==> src/rtl/serial_bus_arbiter_if.sv <==
// Serial bus arbitration interface: request/done from the masters' side,
// grant/status back from the arbiter.
interface serial_bus_arbiter_if #(
  parameter int MASTERS = 2,
  parameter int MID_W   = $clog2(MASTERS)
);
  logic [MASTERS-1:0] req;
  logic               bus_done;
  logic [MASTERS-1:0] grant;
  logic [MID_W-1:0]   grant_id;
  logic               bus_busy;
  logic               timeout;

  // Requesting side: drives requests and the completion pulse.
  modport master (
    output req,
    output bus_done,
    input  grant,
    input  grant_id,
    input  bus_busy,
    input  timeout
  );

  // Arbiter side: samples requests, drives the grant.
  modport slave (
    input  req,
    input  bus_done,
    output grant,
    output grant_id,
    output bus_busy,
    output timeout
  );
endinterface

==> src/rtl/serial_bus_arbiter.sv <==
// Round-robin arbiter for a shared serial bus. One grant at a time, one
// turnaround cycle after every grant, and a hold counter that forcibly ends
// grants lasting MAX_HOLD cycles.
module serial_bus_arbiter #(
  parameter int MASTERS  = 2,
  parameter int MAX_HOLD = 256,
  parameter int MID_W    = $clog2(MASTERS)
) (
  input logic                 clk,
  input logic                 resetn,
  serial_bus_arbiter_if.slave bus
);

  localparam int CNT_W = $clog2(MAX_HOLD);

  typedef enum logic [1:0] {
    IDLE    = 2'd0,
    GRANT   = 2'd1,
    RELEASE = 2'd2
  } state_t;

  state_t           state_q, state_d;
  logic [MID_W-1:0] ptr_q, ptr_d;
  logic [MID_W-1:0] winner_q, winner_d;
  logic [CNT_W-1:0] hold_q, hold_d;
  logic             timeout_q, timeout_d;

  logic [MID_W-1:0] rr_pick;
  logic [MID_W-1:0] rr_cand;
  logic             rr_found;
  logic             grant_end;

  // Index increment that wraps at MASTERS (MASTERS need not be a power of 2).
  function automatic logic [MID_W-1:0] wrap_inc(input logic [MID_W-1:0] v);
    return (v == MID_W'(MASTERS - 1)) ? '0 : v + 1'b1;
  endfunction

  // Round-robin search: first set request at or after ptr, wrapping.
  always_comb begin
    rr_found = 1'b0;
    rr_pick  = '0;
    rr_cand  = ptr_q;
    for (int unsigned i = 0; i < MASTERS; i++) begin
      if (!rr_found && bus.req[rr_cand]) begin
        rr_found = 1'b1;
        rr_pick  = rr_cand;
      end
      rr_cand = wrap_inc(rr_cand);
    end
  end

  // Any of completion, request drop or hold limit ends the grant.
  always_comb begin
    grant_end = bus.bus_done || !bus.req[winner_q] ||
                (hold_q == CNT_W'(MAX_HOLD - 1));
  end

  // Next-state and register-input logic.
  always_comb begin
    state_d   = state_q;
    ptr_d     = ptr_q;
    winner_d  = winner_q;
    hold_d    = hold_q;
    timeout_d = 1'b0;
    case (state_q)
      IDLE: begin
        if (rr_found) begin
          state_d  = GRANT;
          winner_d = rr_pick;
          hold_d   = '0;
        end
      end
      GRANT: begin
        if (grant_end) begin
          state_d = RELEASE;
          // Completion or request drop at the limit wins over the timeout.
          timeout_d = !bus.bus_done && bus.req[winner_q];
        end else begin
          hold_d = hold_q + 1'b1;
        end
      end
      RELEASE: begin
        state_d = IDLE;
        ptr_d   = wrap_inc(winner_q);
        hold_d  = '0;
      end
      default: state_d = IDLE;
    endcase
  end

  // State register with asynchronous active-low reset.
  always_ff @(posedge clk or negedge resetn) begin
    if (!resetn) begin
      state_q   <= IDLE;
      ptr_q     <= '0;
      winner_q  <= '0;
      hold_q    <= '0;
      timeout_q <= 1'b0;
    end else begin
      state_q   <= state_d;
      ptr_q     <= ptr_d;
      winner_q  <= winner_d;
      hold_q    <= hold_d;
      timeout_q <= timeout_d;
    end
  end

  // Grant decodes straight from state so reset removes it immediately.
  always_comb begin
    bus.grant    = (state_q == GRANT) ? (MASTERS'(1) << winner_q) : '0;
    bus.grant_id = winner_q;
    bus.bus_busy = (state_q == GRANT);
    bus.timeout  = timeout_q;
  end

endmodule

==> src/flat_wrapper.sv <==
// flat-port wrapper written by rule: the top's interface ports become plain ports
module serial_bus_arbiter_flat 
#(
  parameter int MASTERS  = 2,
  parameter int MAX_HOLD = 256,
  parameter int MID_W    = $clog2(MASTERS)
)
  (clk, resetn, bus_req, bus_bus_done, bus_grant, bus_grant_id, bus_bus_busy, bus_timeout);
  serial_bus_arbiter_if #(.MASTERS(MASTERS), .MID_W(MID_W)) bus_i ();
  input logic clk;
  input logic resetn;
  input wire logic [$bits(bus_i.req)-1:0] bus_req;
  input wire logic [$bits(bus_i.bus_done)-1:0] bus_bus_done;
  output wire logic [$bits(bus_i.grant)-1:0] bus_grant;
  output wire logic [$bits(bus_i.grant_id)-1:0] bus_grant_id;
  output wire logic [$bits(bus_i.bus_busy)-1:0] bus_bus_busy;
  output wire logic [$bits(bus_i.timeout)-1:0] bus_timeout;
  assign bus_i.req = bus_req;
  assign bus_i.bus_done = bus_bus_done;
  assign bus_grant = bus_i.grant;
  assign bus_grant_id = bus_i.grant_id;
  assign bus_bus_busy = bus_i.bus_busy;
  assign bus_timeout = bus_i.timeout;
  serial_bus_arbiter #(.MASTERS(MASTERS), .MAX_HOLD(MAX_HOLD), .MID_W(MID_W)) u_core (.clk(clk), .resetn(resetn), .bus(bus_i));
endmodule
==> config.mk <==
export PLATFORM = asap7
export DESIGN_NAME = serial_bus_arbiter_flat
export DESIGN_NICKNAME = d
export VERILOG_FILES = /design/src/rtl/serial_bus_arbiter_if.sv /design/src/rtl/serial_bus_arbiter.sv /design/src/flat_wrapper.sv
export SDC_FILE = /design/constraint.sdc
export NUM_CORES = 1
export LEC_CHECK = 0
export BUFFER_PORTS_ARGS = -buffer_cell BUFx4_ASAP7_75t_R
export CORE_AREA = 1.2 1.2 5.7 5.9
export CORNER = BC
export DETAILED_ROUTE_END_ITERATION = 16
export DIE_AREA = 0 0 6.9 7.1
export PLACE_DENSITY = 0.77
export SKIP_LAST_GASP = 1
export SLEW_MARGIN = 10
export SYNTH_ARGS = -nofsm -noshare
export SYNTH_HDL_FRONTEND = slang
export SYNTH_SLANG_ARGS = --single-unit
==> constraint.sdc <==
# times in ps, capacitances in fF
create_clock -name clk -period 270 [get_ports clk]
set_input_delay 40.5 -clock clk [delete_from_list [all_inputs] [get_ports clk]]
set_output_delay 40.5 -clock clk [all_outputs]
set_load 5 [all_outputs]
==> asap7_excerpts/config.mk <==
# Excerpt of asap7/config.mk
# The design's config.mk overrides what is set with ?=.
export DONT_USE_CELLS          = *x1p*_ASAP7* *xp*_ASAP7*
export DONT_USE_CELLS          += SDF* ICG*
export PLACE_DENSITY ?= 0.60
export MIN_ROUTING_LAYER       ?= M2
export MIN_CLK_ROUTING_LAYER   ?= M4
export MAX_ROUTING_LAYER       ?= M7
==> asap7_excerpts/tech.lef <==
# Excerpt of asap7/lef/asap7_tech_1x_201209.lef
LAYER M1
  TYPE ROUTING ;
  DIRECTION VERTICAL ;
  PITCH 0.036 ;
  WIDTH 0.018 ;
END M1
LAYER M2
  TYPE ROUTING ;
  DIRECTION HORIZONTAL ;
  WIDTH 0.018 ;
  PITCH 0.045 0.036 ;
END M2
LAYER M3
  TYPE ROUTING ;
  DIRECTION VERTICAL ;
  PITCH 0.036 ;
  WIDTH 0.018 ;
END M3
LAYER M4
  TYPE ROUTING ;
  DIRECTION HORIZONTAL ;
  PITCH 0.048 ;
  WIDTH 0.024 ;
END M4
LAYER M5
  TYPE ROUTING ;
  DIRECTION VERTICAL ;
  PITCH 0.048 ;
  WIDTH 0.024 ;
END M5
LAYER M6
  TYPE ROUTING ;
  DIRECTION HORIZONTAL ;
  PITCH 0.064 ;
  WIDTH 0.032 ;
END M6
LAYER M7
  TYPE ROUTING ;
  DIRECTION VERTICAL ;
  PITCH 0.064 ;
  WIDTH 0.032 ;
  TYPE ROUTING ;
  DIRECTION VERTICAL ;
END M7
# Excerpt of asap7/lef/asap7sc7p5t_28_R_1x_220121a.lef
SITE asap7sc7p5t
  CLASS CORE ;
  SIZE 0.054 BY 0.270 ;
END asap7sc7p5t
==> asap7_excerpts/setRC.tcl <==
# Excerpt of asap7/setRC.tcl
# kohm/um and fF/um, for estimates until the routed wires are extracted.
set_layer_rc -layer M2 -resistance 4.62311E-02 -capacitance 1.84542E-01
set_layer_rc -layer M3 -resistance 3.63251E-02 -capacitance 1.53955E-01
set_layer_rc -layer M4 -resistance 2.03083E-02 -capacitance 1.89434E-01
set_layer_rc -layer M5 -resistance 1.93005E-02 -capacitance 1.71593E-01
set_layer_rc -layer M6 -resistance 1.18619E-02 -capacitance 1.76146E-01
set_layer_rc -layer M7 -resistance 1.25311E-02 -capacitance 1.47030E-01
set_wire_rc -signal -resistance 3.23151E-02 -capacitance 1.73323E-01
set_wire_rc -clock -resistance 5.13971E-02 -capacitance 1.44549E-01
==> asap7_excerpts/cells.lib <==
/* Parts of the Liberty data used for synthesis and timing (excerpt, values as in the source). It
   holds, for a selection of cell families, the type with the most instances after synthesis of the
   first run. It also covers part of the worst setup path after layout of the first run. Some of
   that path's arcs have their delay table, in full. Where several tables fit an arc's edges, the
   slowest sets its delay; tables that set no delay on this path are left out. All files have the
   units and conditions of the first. Everything else is left out. */
/* asap7/lib/NLDM/asap7sc7p5t_AO_RVT_FF_nldm_211120.lib.gz */
library (asap7sc7p5t_AO_RVT_FF_nldm_211120) {
  delay_model : table_lookup;
  capacitive_load_unit (1,ff);
  leakage_power_unit : "1pW";
  time_unit : "1ps";
  voltage_unit : "1V";
  input_threshold_pct_fall : 50;
  input_threshold_pct_rise : 50;
  nom_temperature : 0;
  nom_voltage : 0.77;
  output_threshold_pct_fall : 50;
  output_threshold_pct_rise : 50;
  slew_lower_threshold_pct_fall : 10;
  slew_lower_threshold_pct_rise : 10;
  slew_upper_threshold_pct_fall : 90;
  slew_upper_threshold_pct_rise : 90;
  operating_conditions (PVT_0P77V_0C) {
    process : 1;
    temperature : 0;
    voltage : 0.77;
  }
  lu_table_template (delay_template_7x7_x1) {
    variable_1 : input_net_transition;
    variable_2 : total_output_net_capacitance;
  }
  cell (AO21x1_ASAP7_75t_R) {
    area : 0.08748;
    leakage_power () {
      value : 82.0151;
    }
    pin (Y) {
      direction : output;
      function : "(A1 * A2) + (B)";
      max_capacitance : 46.08;
    }
    pin (A1) {
      direction : input;
      capacitance : 0.620008;
    }
    pin (A2) {
      direction : input;
      capacitance : 0.634173;
    }
    pin (B) {
      direction : input;
      capacitance : 0.634463;
    }
  }
  cell (AO32x1_ASAP7_75t_R) {
    area : 0.11664;
    pin (Y) {
      direction : output;
      function : "(A1 * A2 * A3) + (B1 * B2)";
      max_capacitance : 46.08;
      timing () {
        related_pin : "A3";
        timing_sense : positive_unate;
        timing_type : combinational;
        when : "(A1 * A2 * B1 * !B2)";
        cell_fall (delay_template_7x7_x1) {
          index_1 ("5, 10, 20, 40, 80, 160, 320");
          index_2 ("0.72, 1.44, 2.88, 5.76, 11.52, 23.04, 46.08");
          values ( \
            "21.8081, 24.2785, 28.3827, 35.6179, 49.2174, 75.9491, 129.232", \
            "22.9858, 25.4616, 29.5861, 36.8245, 50.4345, 77.1681, 130.447", \
            "25.3954, 27.8719, 31.988, 39.2396, 52.8307, 79.5636, 132.841", \
            "29.5732, 32.0633, 36.2529, 43.5279, 57.1283, 83.8606, 137.139", \
            "36.1742, 38.8419, 43.1367, 50.5212, 64.1755, 90.9716, 144.233", \
            "46.1732, 49.0263, 53.5433, 61.1223, 74.923, 101.74, 155.126", \
            "62.4697, 65.6194, 70.5997, 78.5786, 92.414, 119.303, 172.698" \
          );
        }
      }
    }
    pin (A1) {
      direction : input;
      capacitance : 0.555933;
    }
    pin (A2) {
      direction : input;
      capacitance : 0.469737;
    }
    pin (A3) {
      direction : input;
      capacitance : 0.517448;
    }
    pin (B1) {
      direction : input;
      capacitance : 0.485909;
    }
    pin (B2) {
      direction : input;
      capacitance : 0.443089;
    }
  }
}
/* asap7/lib/NLDM/asap7sc7p5t_INVBUF_RVT_FF_nldm_220122.lib.gz */
library (asap7sc7p5t_INVBUF_RVT_FF_nldm_211120) {
  cell (INVx1_ASAP7_75t_R) {
    area : 0.04374;
    leakage_power () {
      value : 32.6162;
    }
    pin (Y) {
      direction : output;
      function : "!A";
      max_capacitance : 46.08;
    }
    pin (A) {
      direction : input;
      capacitance : 0.683716;
    }
  }
}
/* asap7/lib/NLDM/asap7sc7p5t_OA_RVT_FF_nldm_211120.lib.gz */
library (asap7sc7p5t_OA_RVT_FF_nldm_211120) {
  lu_table_template (delay_template_7x7_x1) {
    variable_1 : input_net_transition;
    variable_2 : total_output_net_capacitance;
  }
  cell (OAI22x1_ASAP7_75t_R) {
    area : 0.1458;
    pin (Y) {
      direction : output;
      function : "(!A1 * !A2) + (!B1 * !B2)";
      max_capacitance : 46.08;
      timing () {
        related_pin : "B1";
        timing_sense : negative_unate;
        timing_type : combinational;
        when : "(A1 * A2 * !B2)";
        cell_rise (delay_template_7x7_x1) {
          index_1 ("5, 10, 20, 40, 80, 160, 320");
          index_2 ("0.72, 1.44, 2.88, 5.76, 11.52, 23.04, 46.08");
          values ( \
            "9.0792, 10.9483, 14.6566, 22.0105, 36.6441, 65.8861, 124.342", \
            "10.254, 12.1332, 15.8606, 23.193, 37.9026, 67.1224, 125.562", \
            "12.2839, 14.3653, 18.1812, 25.6283, 40.3101, 69.5932, 128.066", \
            "15.2941, 17.7938, 22.257, 30.334, 44.9173, 74.4118, 132.763", \
            "19.7736, 22.8673, 28.218, 37.8692, 54.45, 84.0904, 142.478", \
            "26.6238, 30.4431, 37.1808, 49.0682, 68.8373, 102.357, 162.346", \
            "37.1931, 42.0847, 50.809, 65.5356, 90.0604, 130.354, 199.011" \
          );
        }
      }
    }
    pin (A1) {
      direction : input;
      capacitance : 1.19764;
    }
    pin (A2) {
      direction : input;
      capacitance : 1.33519;
    }
    pin (B1) {
      direction : input;
      capacitance : 1.10439;
    }
    pin (B2) {
      direction : input;
      capacitance : 1.24926;
    }
  }
}
/* asap7/lib/NLDM/asap7sc7p5t_SIMPLE_RVT_FF_nldm_211120.lib.gz */
library (asap7sc7p5t_SIMPLE_RVT_FF_nldm_250407) {
  lu_table_template (delay_template_7x7) {
    variable_1 : input_net_transition;
    variable_2 : total_output_net_capacitance;
  }
  cell (NAND2x1_ASAP7_75t_R) {
    area : 0.08748;
    cell_leakage_power : 73.0228;
    leakage_power () {
      value : 73.0228;
    }
    pin (Y) {
      direction : output;
      function : "(!A) + (!B)";
      max_capacitance : 46.08;
    }
    pin (A) {
      direction : input;
      capacitance : 1.07898;
    }
    pin (B) {
      direction : input;
      capacitance : 1.08055;
    }
  }
  cell (OR3x1_ASAP7_75t_R) {
    area : 0.08748;
    pin (Y) {
      direction : output;
      function : "(A) + (B) + (C)";
      max_capacitance : 46.08;
      timing () {
        related_pin : "A";
        timing_sense : positive_unate;
        timing_type : combinational;
        cell_fall (delay_template_7x7) {
          index_1 ("5, 10, 20, 40, 80, 160, 320");
          index_2 ("0.72, 1.44, 2.88, 5.76, 11.52, 23.04, 46.08");
          values ( \
            "17.9991, 20.5635, 24.8166, 32.2026, 45.8747, 72.5993, 125.823", \
            "19.2306, 21.7854, 26.045, 33.4353, 47.1098, 73.841, 127.065", \
            "22.079, 24.6317, 28.8915, 36.2849, 49.9621, 76.7037, 129.928", \
            "26.5332, 29.1725, 33.542, 41.0852, 54.8386, 81.5859, 134.822", \
            "33.1559, 35.8486, 40.2492, 47.8224, 61.7935, 88.764, 142.04", \
            "43.2044, 46.103, 50.6897, 58.3465, 72.2511, 99.2284, 152.798", \
            "59.3552, 62.4705, 67.4788, 75.4555, 89.3861, 116.242, 169.615" \
          );
        }
      }
    }
    pin (A) {
      direction : input;
      capacitance : 0.653695;
    }
    pin (B) {
      direction : input;
      capacitance : 0.613187;
    }
    pin (C) {
      direction : input;
      capacitance : 0.646268;
    }
  }
}
/* asap7/lib/NLDM/asap7sc7p5t_SEQ_RVT_FF_nldm_220123.lib */
library (asap7sc7p5t_SEQ_RVT_FF_nldm_220123) {
  cell (DFFASRHQNx1_ASAP7_75t_R) {
    area : 0.37908;
    leakage_power () {
      value : 190.671;
    }
    pin (QN) {
      direction : output;
      function : "IQN";
      max_capacitance : 46.08;
    }
    pin (CLK) {
      direction : input;
      capacitance : 0.503152;
    }
    pin (D) {
      direction : input;
      capacitance : 0.623429;
    }
    pin (RESETN) {
      direction : input;
      capacitance : 0.802909;
    }
    pin (SETN) {
      direction : input;
      capacitance : 1.16446;
    }
    ff (IQN,IQNN) {
      clear : "!SETN";
      clocked_on : "CLK";
      next_state : "!D";
      preset : "!RESETN";
    }
  }
}
Word level (Yosys, flattened, before mapping)
Cells that the tools add are included.

Equality and inequality tests: 6. Shift operators: 1. Reductions and logical operators: 12. Bitwise logic cells: 0. $add $sub $neg: 3. Order comparisons: 3. $mul: 0. Mux-type cells: 21. Div/mod/pow operators: 0.

Operators by type and width (number): case mux 8 bit (3 select lines) (1); 2-to-1 mux 8 bit (2); 2-to-1 mux 1 bit (14); adder 8 x 1 -> 8 bit (second input constant) (1); equality test 8 bit (second input constant) (1); < comparator 1 x 2 -> 1 bit (second input constant) (3); 2-to-1 mux 2 bit (3); inequality test 2 x 1 -> 1 bit (second input constant) (2); case mux 2 bit (2 select lines) (1); AND reduction 2 bit (2); logical NOT 1 bit (3); AND reduction 3 bit (1); nonzero test 3 bit (1); adder 1 bit (second input constant) (2); equality test 2 x 1 -> 1 bit (second input constant) (1); equality test 2 bit (second input constant) (1); logical AND 1 bit (2); logical NOT 2 bit (1); logical OR 1 bit (2); inequality test 2 bit (second input constant) (1); << shifter 1 x 1 -> 2 bit (first input constant) (1).

Word-level logic and storage cells: 51. Memory bits (writable): 0. ROM bits: 0. Input port bits: 5. Memories kept: 0. Output and inout port bits: 5. Register bits after elaboration: 13. Latch bits: 0.

Longest topological paths before layout
Gate-level depths: netlist of the first run.

Word-level depth: 8. Mapped depth: 6. Mapped depth without buffers: 6.

Worst setup path before layout of the first run
No wires, ideal clock.

Kind: register to register. Start: register u_core.hold_q[0]. End: register u_core.hold_q[1]. Library setup time: 15.8 ps. Path buffers: 1. Arrival: 196.8 ps. Slack: 57.4 ps. Data required time: 254.2 ps. Clock period less this slack: 212.6 ps. Cell stages (with the launch flop): 7. Cells stage by stage: DFFASRHQNx1 -> OR3x1 -> OR5x1 -> AO32x1 -> BUFx6f -> OA21x2 -> OAI22x1.

Longest elaborated chain between the ends: 4. Elaborated cells between the ends (all ways): 7. Those cells by class: 1 x add/sub; 2 x eq/ne; 2 x mux; 2 x reduce/logical.

Ends and longest elaborated chain: from (decl) (line serial_bus_arbiter.sv:25) `logic [CNT_W-1:0] hold_q, hold_d;`; from (signal assigned) (line serial_bus_arbiter.sv:103) `hold_q <= hold_d;`; branches (longest 4 deep; another with adder 8 x 1 -> 8 bit).

Several ways; the timed one is not identified. The select of a mux whose other input is x is not followed. A chain may end at the register's enable or synchronous reset.

Worst setup path in the final report of the first run
Start: register u_core.hold_q[0]. End: register u_core.hold_q[2].

Same word-level chain as after synthesis.

The excerpt's cells in the synthesized netlist of the first run
Cells by type: DFFASRHQNx1 (number 13, area 4.928 um2); INVx1 (number 11, area 0.481 um2); AO21x1 (number 9, area 0.787 um2); NAND2x1 (number 8, area 0.700 um2); OAI22x1 (number 2, area 0.292 um2); AO32x1 (number 2, area 0.233 um2); OR3x1 (number 2, area 0.175 um2); types not in the excerpt (14) (number 33, area 3.208 um2); all cells (number 80, area 10.804 um2).

Cell delays on the worst setup path of the routed design of the first run
Loads are pin plus wire capacitance. Wire resistance can move a delay away from a plain table lookup.

Kind: register to register. Launch clock arrival: 30.0 ps.

Arc by arc: DFFASRHQNx1 (timing arc CLK -> QN, edge in and out rise -> fall, input wire delay 0.0 ps, input transition 17.0 ps, output load 5.27 fF, arc delay 58.0 ps, output arrival 88.0 ps); OR3x1 (timing arc A -> Y, edge in and out fall -> fall, input wire delay 0.5 ps, input transition 40.0 ps, output load 2.94 fF, arc delay 33.6 ps, output arrival 122.2 ps); OR5x1 (timing arc E -> Y, edge in and out fall -> fall, input wire delay 0.1 ps, input transition 20.5 ps, output load 3.94 fF, arc delay 45.2 ps, output arrival 167.5 ps); AO32x1 (timing arc A3 -> Y, edge in and out fall -> fall, input wire delay 0.2 ps, input transition 29.1 ps, output load 10.03 fF, arc delay 50.1 ps, output arrival 217.8 ps); OA21x2 (timing arc B -> Y, edge in and out fall -> fall, input wire delay 2.2 ps, input transition 57.4 ps, output load 1.30 fF, arc delay 24.3 ps, output arrival 244.3 ps); OAI22x1 (timing arc B1 -> Y, edge in and out fall -> rise, input wire delay 0.1 ps, input transition 8.4 ps, output load 0.84 fF, arc delay 10.2 ps, output arrival 254.6 ps).

Arrival: 254.7 ps. Data required time: 287.9 ps. Slack: 33.2 ps.

==> run metrics, run 1 <==
Clock Root Buffer=BUFx2; Pwr Total=291 µW; most common cell in the netlist=DFFASRHQNx1; share of cells above drive strength 1=0.212; Most used DFF post-synth=DFFASRHQNx1; Worst Path Max Fanout=9; post-synth top area share=0.456; hold_buf cts=0; Syn Inst Count=80; largest net degree at the start of global routing=14; switching share of power=0.458; clock sink count=13; Std-Cell Core Area=19.1 µm²; XOR/XNOR Fraction of Synth Area=0; critical path arrival=255 ps; critical path startpoint category=register; Max Slew Vio Count=0; asr flop ratio synth=1.00; hold violation count in the final report=0; Post-DRT Antenna Nets=0; Max-cap violations=0; Die ar.=49.0 µm²; CP endpoint kind=register; Worst Hold Class=in -> async; clock-pin slew on the worst setup and hold paths=17 ps; first-pass GRT wire length=323 µm; M2 Routed Length=68 µm; register share of total power=0.310; crit path max-delay cell type=DFFASRHQNx1; adder-cell share of the synthesized area=0; # port buffers=9; post-synthesis compound-gate area fraction=0.193; multi-input logic area=5.21 µm²; Final Setup Violations=0; Peak supply drop=6.14 mV; worst skew pair latency=30 ps; largest family of logic cells by synthesized area=simple AND/OR/NAND/NOR gates; Slew headroom=0.790; wire length per cell=1.29 µm; gpl congestion=0.503; DPL Wire Length=140 µm; postcts setup bufs=0; measured slew at the worst slew-check pin=67.1 ps; LEAKAGE=5.97 nW; Num CTS Buffers=3; IO Pins=10; Longest Clk Path Bufs=2; NetSw=133 µW; status=complete, no violations; Final Skew=1.93 ps; First DRT Iteration DRCs=23; delay of the slowest critical-path stage=58 ps; Total GRT Usage=0.0511; Commonest cells post-synth=DFFASRHQNx1, INVx1, AO21x1, NAND2x1, NOR2x1; via/cell ratio=5.55; Die W=6.90 µm; Placed Cells=132; Mapped Area=10.8 µm²; Congestion Overflow GR=0; vias in the first global route=723; sequential fraction of the synthesis area=0.456; Crit Path Class=reg -> reg; Setup Total Neg Slack=0 ps; Hold Slack=9.67 ps; Starting Density=0.565; main area contributors after synthesis=DFFASRHQNx1, AO21x1, NAND2x1; cells along the critical path=OR3x1 > OR5x1 > AO32x1 > OA21x2 > OAI22x1; FILL cells=109; Layout area overhead=23.3%; DRC violations left=0; final wirelength=175 µm; fin area=13.3 µm²; Logic pwr share=0.545; DP Worst Slack=36.7 ps; num rows=16; register area=4.93 µm²; die height=7.10 µm; Yosys Warn Count=1; H-Tree Depth=1; DP Area=13.0 µm²; Simple-Gate Fraction of Synth Area=0.289; min cycle time layout=237 ps; Yosys cell types=21; FMAX=4.22 GHz; Top Metal Used=M5; setup repair after global routing missed its margin=false; Clock power frac=0.145; Power per Cell Area=21900 mW/mm²; M4 wire length=15 µm; TritonCTS clock tree=done; CP required=288 ps; number of diodes=0; post-layout util=0.697; nets=110; Int Pwr=158 µW; Tcrit/Tclk final=0.877; CTS-repair resized insts=0; synthesis-stage register bit count=13; Avg Inst Size Synth=0.135 µm²; M3 wire length=86 µm; drt pass-1 iters=3; Final Instance Count excl. Fillers=136; DR vias=755; area leader, netlist=DFFASRHQNx1; setup slack after layout=33.2 ps
final timing paths:
check,startpoint,endpoint,slack [ps],cells past startpoint
min in group clk,bus_req[1],u_core.bus.grant_id,31,2
max,u_core.hold_q[0],u_core.hold_q[2],33,5
min reg2reg,u_core.hold_q[2],u_core.hold_q[2],47,1
min,resetn,u_core.state_q[0],10,1
max reg2reg,u_core.hold_q[0],u_core.hold_q[2],33,5
max in group asynchronous,resetn,u_core.hold_q[4],249,1
registers in the layout, indices dropped and copies added (netlist names):
signal	cells
u_core.ptr_q	1
u_core.state_q	2
u_core.bus.timeout	1
u_core.hold_q	8
u_core.bus.grant_id	1
final cells by class:
class / instances / area share
clock buffer: 4 / 0.0219
timing repair buffer: 9 / 0.0689
multi-input combinational: 54 / 0.391
inverter: 11 / 0.0361
tap: 32 / 0.0700
sequential: 13 / 0.370
tie: 13 / 0.0427
placed cells by master (no fill, tap or decap), types with 3 or more instances in the layout:
cell         count
DFFASRHQNx1     13
AND2x2           3
AO21x1           9
OR2x2            3
TIEHIx1         13
NOR2x1           7
BUFx2            4
AND3x1           6
NAND2x1          8
BUFx4            9
INVx1           11
power groups by stage:
| stage | sequential (mW) | clock (mW) | combinational, mW |
|---|---|---|---|
| 3_5_place_dp | 0.0919 | 0 | 0.159 |
| 2_1_floorplan | 0.0892 | 0 | 0.135 |
| 5_1_grt | 0.0915 | 0.0456 | 0.168 |
| 4_1_cts | 0.0904 | 0.0437 | 0.159 |
| 6_report | 0.0902 | 0.0423 | 0.159 |
| 3_3_place_gp | 0.0913 | 0 | 0.158 |
kinds of logic after synthesis:
kind of cell	Yosys count
DFF	13
AOI/OAI and AO/OA	20
buffers and inverters	12
and+or+nand+nor	34
other	1
layer usage:
| metal | GRT usage | up-vias |
|---|---|---|
| M1 | - | 305 |
| M2 | 0.120 | 410 |
| M3 | 0.0946 | 30 |
| M4 | 0.0175 | 10 |
| M5 | 0.0185 | 0 |
| M6 | 0 | 0 |
| M7 | 0 | - |
worst max-delay path, delay by kind of cell (launching register included):
| kind | cells | cell delay (ps) |
|---|---|---|
| flops | 1 | 58 |
| compound gates | 3 | 85 |
| simple gates | 2 | 79 |
Power figures use the tool's default switching activity.
==> inputs of run 2 (changes only) <==
- clock period: 270 -> 260 ps (I/O delays scaled with it)
==> run 2 against run 1 <==
Design area up 1.3%. Combinational power grew 10%. Setup slack worse by 4.6 ps. Critical endpoint is now u_core.hold_q[1]. Die area did not move.
==> run metrics, run 2 (synthesis gave the netlist of run 1 again) <==
Die ar.=49.0 µm² (unchanged); Peak supply drop=6.18 mV (+0.71%); clock-pin slew on the worst setup and hold paths=17 ps (about the same); Tcrit/Tclk final=0.890 (+0.0128); Die W=6.90 µm (unchanged); post-layout util=0.706 (+0.00915); Final Skew=2.12 ps (+0.185 ps); FILL cells=115 (+5.5%); nets=112 (+1.8%); Post-DRT Antenna Nets=0 (unchanged); worst skew pair latency=31 ps (about the same); FMAX=4.32 GHz (+2.3%); CTS-repair resized insts=0 (unchanged); TritonCTS clock tree=done; critical path startpoint category=register; Worst Hold Class=in -> async; H-Tree Depth=1 (unchanged); wire length per cell=1.31 µm (+1.9%); DRC violations left=0 (unchanged); Max Slew Vio Count=0 (unchanged); die height=7.10 µm (unchanged); status=complete, no violations; First DRT Iteration DRCs=29 (+26%); Clock Root Buffer=BUFx2; Largest Register=u_core.hold_q; vias in the first global route=747 (+3.3%); Placed Cells=134 (+1.5%); Max-cap violations=0 (unchanged); Slew headroom=0.787 (-0.00286); Setup Total Neg Slack=0 ps (unchanged); min cycle time layout=231 ps (-5.43 ps); Layout area overhead=25.0%; hold_buf cts=0 (unchanged); Largest register FFs=8 (unchanged); Crit Path Class=reg -> reg; Final Setup Violations=0 (unchanged); Largest regs=u_core.hold_q: 8 flops, u_core.state_q: 2 flops; DR vias=777 (+2.9%); Starting Density=0.565 (unchanged); setup repair after global routing missed its margin=false; largest net degree at the start of global routing=14 (unchanged); first-pass GRT wire length=307 µm (-5.0%); final wirelength=181 µm (+3.4%); via/cell ratio=5.63 (+1.4%); setup slack after layout=28.6 ps (-4.57 ps); Num CTS Buffers=3 (unchanged); Total GRT Usage=0.0488 (-0.00226); postcts setup bufs=0 (unchanged); most frequent cells in the layout=DFFASRHQNx1, TIEHIx1, INVx1, AO21x1, BUFx4; M3 wire length=86 µm (unchanged); Hold Slack=7.59 ps (-2.09 ps); LEAKAGE=6.25 nW (+4.7%); number of diodes=0 (unchanged); DPL Wire Length=138 µm (-1.3%); num rows=16 (unchanged); measured slew at the worst slew-check pin=68.0 ps (+0.916 ps); share of cells above drive strength 1=0.226 (+0.0149); M4 wire length=12 µm (-20%); CP endpoint kind=register; # port buffers=9 (unchanged); CP required=277 ps (-11 ps); IO Pins=10 (unchanged); drt pass-1 iters=2 (-1); Power per Cell Area=22800 mW/mm² (+4.4%); M2 Routed Length=71 µm (+4.4%); Congestion Overflow GR=0 (unchanged); critical path arrival=248 ps (-7 ps); Final Instance Count excl. Fillers=138 (+1.5%); hold violation count in the final report=0 (unchanged); DP Worst Slack=33.3 ps (-3.41 ps); Worst Path Max Fanout=9 (unchanged); clock sink count=13 (unchanged); gpl congestion=0.505 (+0.54%); Longest Clk Path Bufs=2 (unchanged); Std-Cell Core Area=19.1 µm² (unchanged)
run 2: cell count changes in the layout (fill, tap and decap cells not counted), sizes merged:
cell / before / now
BUF: 13 / 15
run 2: final cells by class:
cell class,instances,area (µm²),share of cell area
Sequential cell,13,4.93,0.365
Timing Repair Buffer,11,1.09,0.0810
Multi-Input combinational cell,54,5.21,0.386
Tap cell,32,0.933,0.0691
Tie cell,13,0.569,0.0421
Inverter,11,0.481,0.0356
Clock buffer,4,0.292,0.0216
run 2: path summary, 6_finish.rpt:
check,startpoint,to,slack [ps],cells after the start
setup / recovery,u_core.hold_q[2],u_core.hold_q[1],29,5
hold / removal,resetn,u_core.hold_q[2],8,1
setup reg to reg,u_core.hold_q[2],u_core.hold_q[1],29,5
hold reg to reg,u_core.hold_q[2],u_core.hold_q[2],45,1
max in group asynchronous,resetn,u_core.hold_q[7],240,1
min in group clk,bus_req[1],u_core.bus.grant_id,29,2
run 2: critical path, stage by stage (launching register included):
cell	delay (ps)
DFFASRHQNx1	54
OR3x1	32
OR5x1	45
AO32x1	50
OA21x2	24
OAI22x1	10
run 2: per-layer routing:
metal,part of all wire,track usage,vias to the layer above
M7,0,0,-
M3,0.48,0.0913,30
M6,0,0,0
M2,0.39,0.103,424
M1,-,-,309
M4,0.066,0.0150,14
M5,0.055,0.0308,0
run 2: per-stage QoR:
step	cell area [µm²]	total power, mW
floorplan	11.3	0.233
global placement	13.2	0.263
detailed placement	13.2	0.265
CTS	13.5	0.309
global route	13.5	0.321
finish	13.5	0.308
run 2: power breakdown:
| part | leakage, nW | internal [mW] | switching (mW) | total [mW] |
|---|---|---|---|---|
| Clock | 0.174 | 0.0204 | 0.0239 | 0.0443 |
| Combinational | 4.72 | 0.0734 | 0.101 | 0.175 |
| Sequential | 1.36 | 0.0740 | 0.0152 | 0.0892 |
==> inputs of run 3 (changes only) <==
- clock period: 260 -> 235 ps (I/O delays scaled with it)
==> run 3 against run 2 <==
Count of clock-buffer cells in the layout is the same. Non-clock buffer count is 1 higher. Setup slack lost 15 ps. Flip-flop and latch count stayed put. Sequential share of layout area decreased by 0.24 points. Die area unchanged. Design area is 0.65% higher. Combinational power up 11%. Via count is 3.2% higher. Register-to-register slack got worse by 11 ps. Critical path depth down 1.
==> run metrics, run 3 (synthesis gave the netlist of run 1 again) <==
critical path startpoint category=register; Worst Hold Class=in -> async; Total GRT Usage=0.0512 (+0.00235); CP endpoint kind=output pin; status=complete, no violations; M2 Routed Length=70 µm (-1.4%); CTS-repair resized insts=0 (unchanged); M4 wire length=13 µm (+8.3%); Die ar.=49.0 µm² (unchanged); Max Slew Vio Count=0 (unchanged); Top Metal Used=M5; setup repair after global routing missed its margin=false; Congestion Overflow GR=0 (unchanged); final wirelength=195 µm (+7.7%); share of cells above drive strength 1=0.234 (+0.00723); Std-Cell Core Area=19.1 µm² (unchanged); hold violation count in the final report=0 (unchanged); worst skew pair latency=30 ps (about the same); Setup Total Neg Slack=0 ps (unchanged); Final Setup Violations=0 (unchanged); FILL cells=96 (-17%); Placed Cells=135 (+0.75%); Pwr Total=341 µW (+11%); post-layout util=0.710 (+0.00457); first-pass GRT wire length=316 µm (+2.9%); via/cell ratio=5.77 (+2.5%); critical path arrival=187 ps (-61 ps); num rows=16 (unchanged); die height=7.10 µm (unchanged); DPL Wire Length=153 µm (+11%); Slew headroom=0.793 (+0.00603); TritonCTS clock tree=done; IO Pins=10 (unchanged); nets=113 (+0.89%); most frequent cells in the layout=DFFASRHQNx1, TIEHIx1, INVx1, AO21x1, BUFx4; largest net degree at the start of global routing=14 (unchanged); Largest regs=u_core.hold_q: 8 flops, u_core.state_q: 2 flops; CP required=200 ps (-77 ps); Crit Path Class=reg -> out; DRC violations left=0 (unchanged); First DRT Iteration DRCs=29 (unchanged); clock sink count=13 (unchanged); Clock Root Buffer=BUFx2; setup slack after layout=13.2 ps (-15.5 ps); Longest Clk Path Bufs=2 (unchanged); # port buffers=9 (unchanged); hold_buf cts=0 (unchanged); H-Tree Depth=1 (unchanged); vias in the first global route=745 (-0.27%); Die W=6.90 µm (unchanged); DR vias=802 (+3.2%); DP Area=13.3 µm² (+0.66%); Final Instance Count excl. Fillers=139 (+0.72%); FMAX=4.51 GHz; wire length per cell=1.40 µm (+7.0%); postcts setup bufs=0 (unchanged); min cycle time layout=222 ps; Tcrit/Tclk final=0.944; Largest Register=u_core.hold_q; Starting Density=0.565 (unchanged); Post-DRT Antenna Nets=0 (unchanged); clock-pin slew on the worst setup and hold paths=17 ps (about the same); Layout area overhead=25.8%; DP Worst Slack=18.5 ps (-14.8 ps); measured slew at the worst slew-check pin=66.1 ps (-1.93 ps); Num CTS Buffers=3 (unchanged); gpl congestion=0.489 (-3.3%); Final Skew=1.77 ps (-0.347 ps); Hold Slack=4.23 ps (-3.36 ps); Peak supply drop=6.23 mV (+0.88%); Largest register FFs=8 (unchanged); drt pass-1 iters=2 (unchanged); number of diodes=0 (unchanged); Power per Cell Area=25100 mW/mm² (+10%); fin area=13.6 µm² (+0.65%); LEAKAGE=6.41 nW (+2.5%); Worst Path Max Fanout=7 (-2); Max-cap violations=0 (unchanged); M3 wire length=105 µm (+22%)
==> run 3: changes by cell type in the layout (fill, tap and decap cells not counted), sizes merged <==
cell	delta
BUF	+1
==> run 3: cell type report <==
cell class | instances | area (µm²) | area share
Clock buffer | 4 | 0.292 | 0.0215
Inverter | 11 | 0.481 | 0.0354
Multi-Input combinational cell | 54 | 5.21 | 0.383
Sequential cell | 13 | 4.93 | 0.363
Tap cell | 32 | 0.933 | 0.0687
Tie cell | 13 | 0.569 | 0.0418
Timing Repair Buffer | 12 | 1.18 | 0.0869
==> run 3: final timing paths <==
| kind | from | to | slack (ps) | cells after the start |
|---|---|---|---|---|
| worst max register to register | u_core.hold_q[2] | u_core.hold_q[1] | 17 | 5 |
| worst min register to register | u_core.ptr_q | u_core.ptr_q | 50 | 2 |
| min in group clk | bus_req[1] | u_core.bus.grant_id | 25 | 2 |
| worst min-delay path | resetn | u_core.bus.timeout | 4 | 1 |
| worst max-delay path | u_core.state_q[0] | bus_bus_busy | 13 | 4 |
| max in group asynchronous | resetn | u_core.hold_q[4] | 218 | 1 |
==> run 3: critical path, cell delays in order (launching register included) <==
cell and delay, ps:
DFFASRHQNx1 52, INVx1 20, NAND2x1 31, INVx1 22, BUFx4 29
==> run 3: metal layers <==
| metal | GRT usage | vias up |
|---|---|---|
| M7 | 0 | - |
| M6 | 0 | 0 |
| M5 | 0.0193 | 0 |
| M4 | 0.0183 | 8 |
| M3 | 0.112 | 36 |
| M2 | 0.0988 | 447 |
| M1 | - | 311 |
==> run 3: where the power goes <==
part,internal [mW],switching (mW)
clock,0.0226,0.0258
sequential,0.0819,0.0168
combinational,0.0812,0.113
total,0.186,0.156
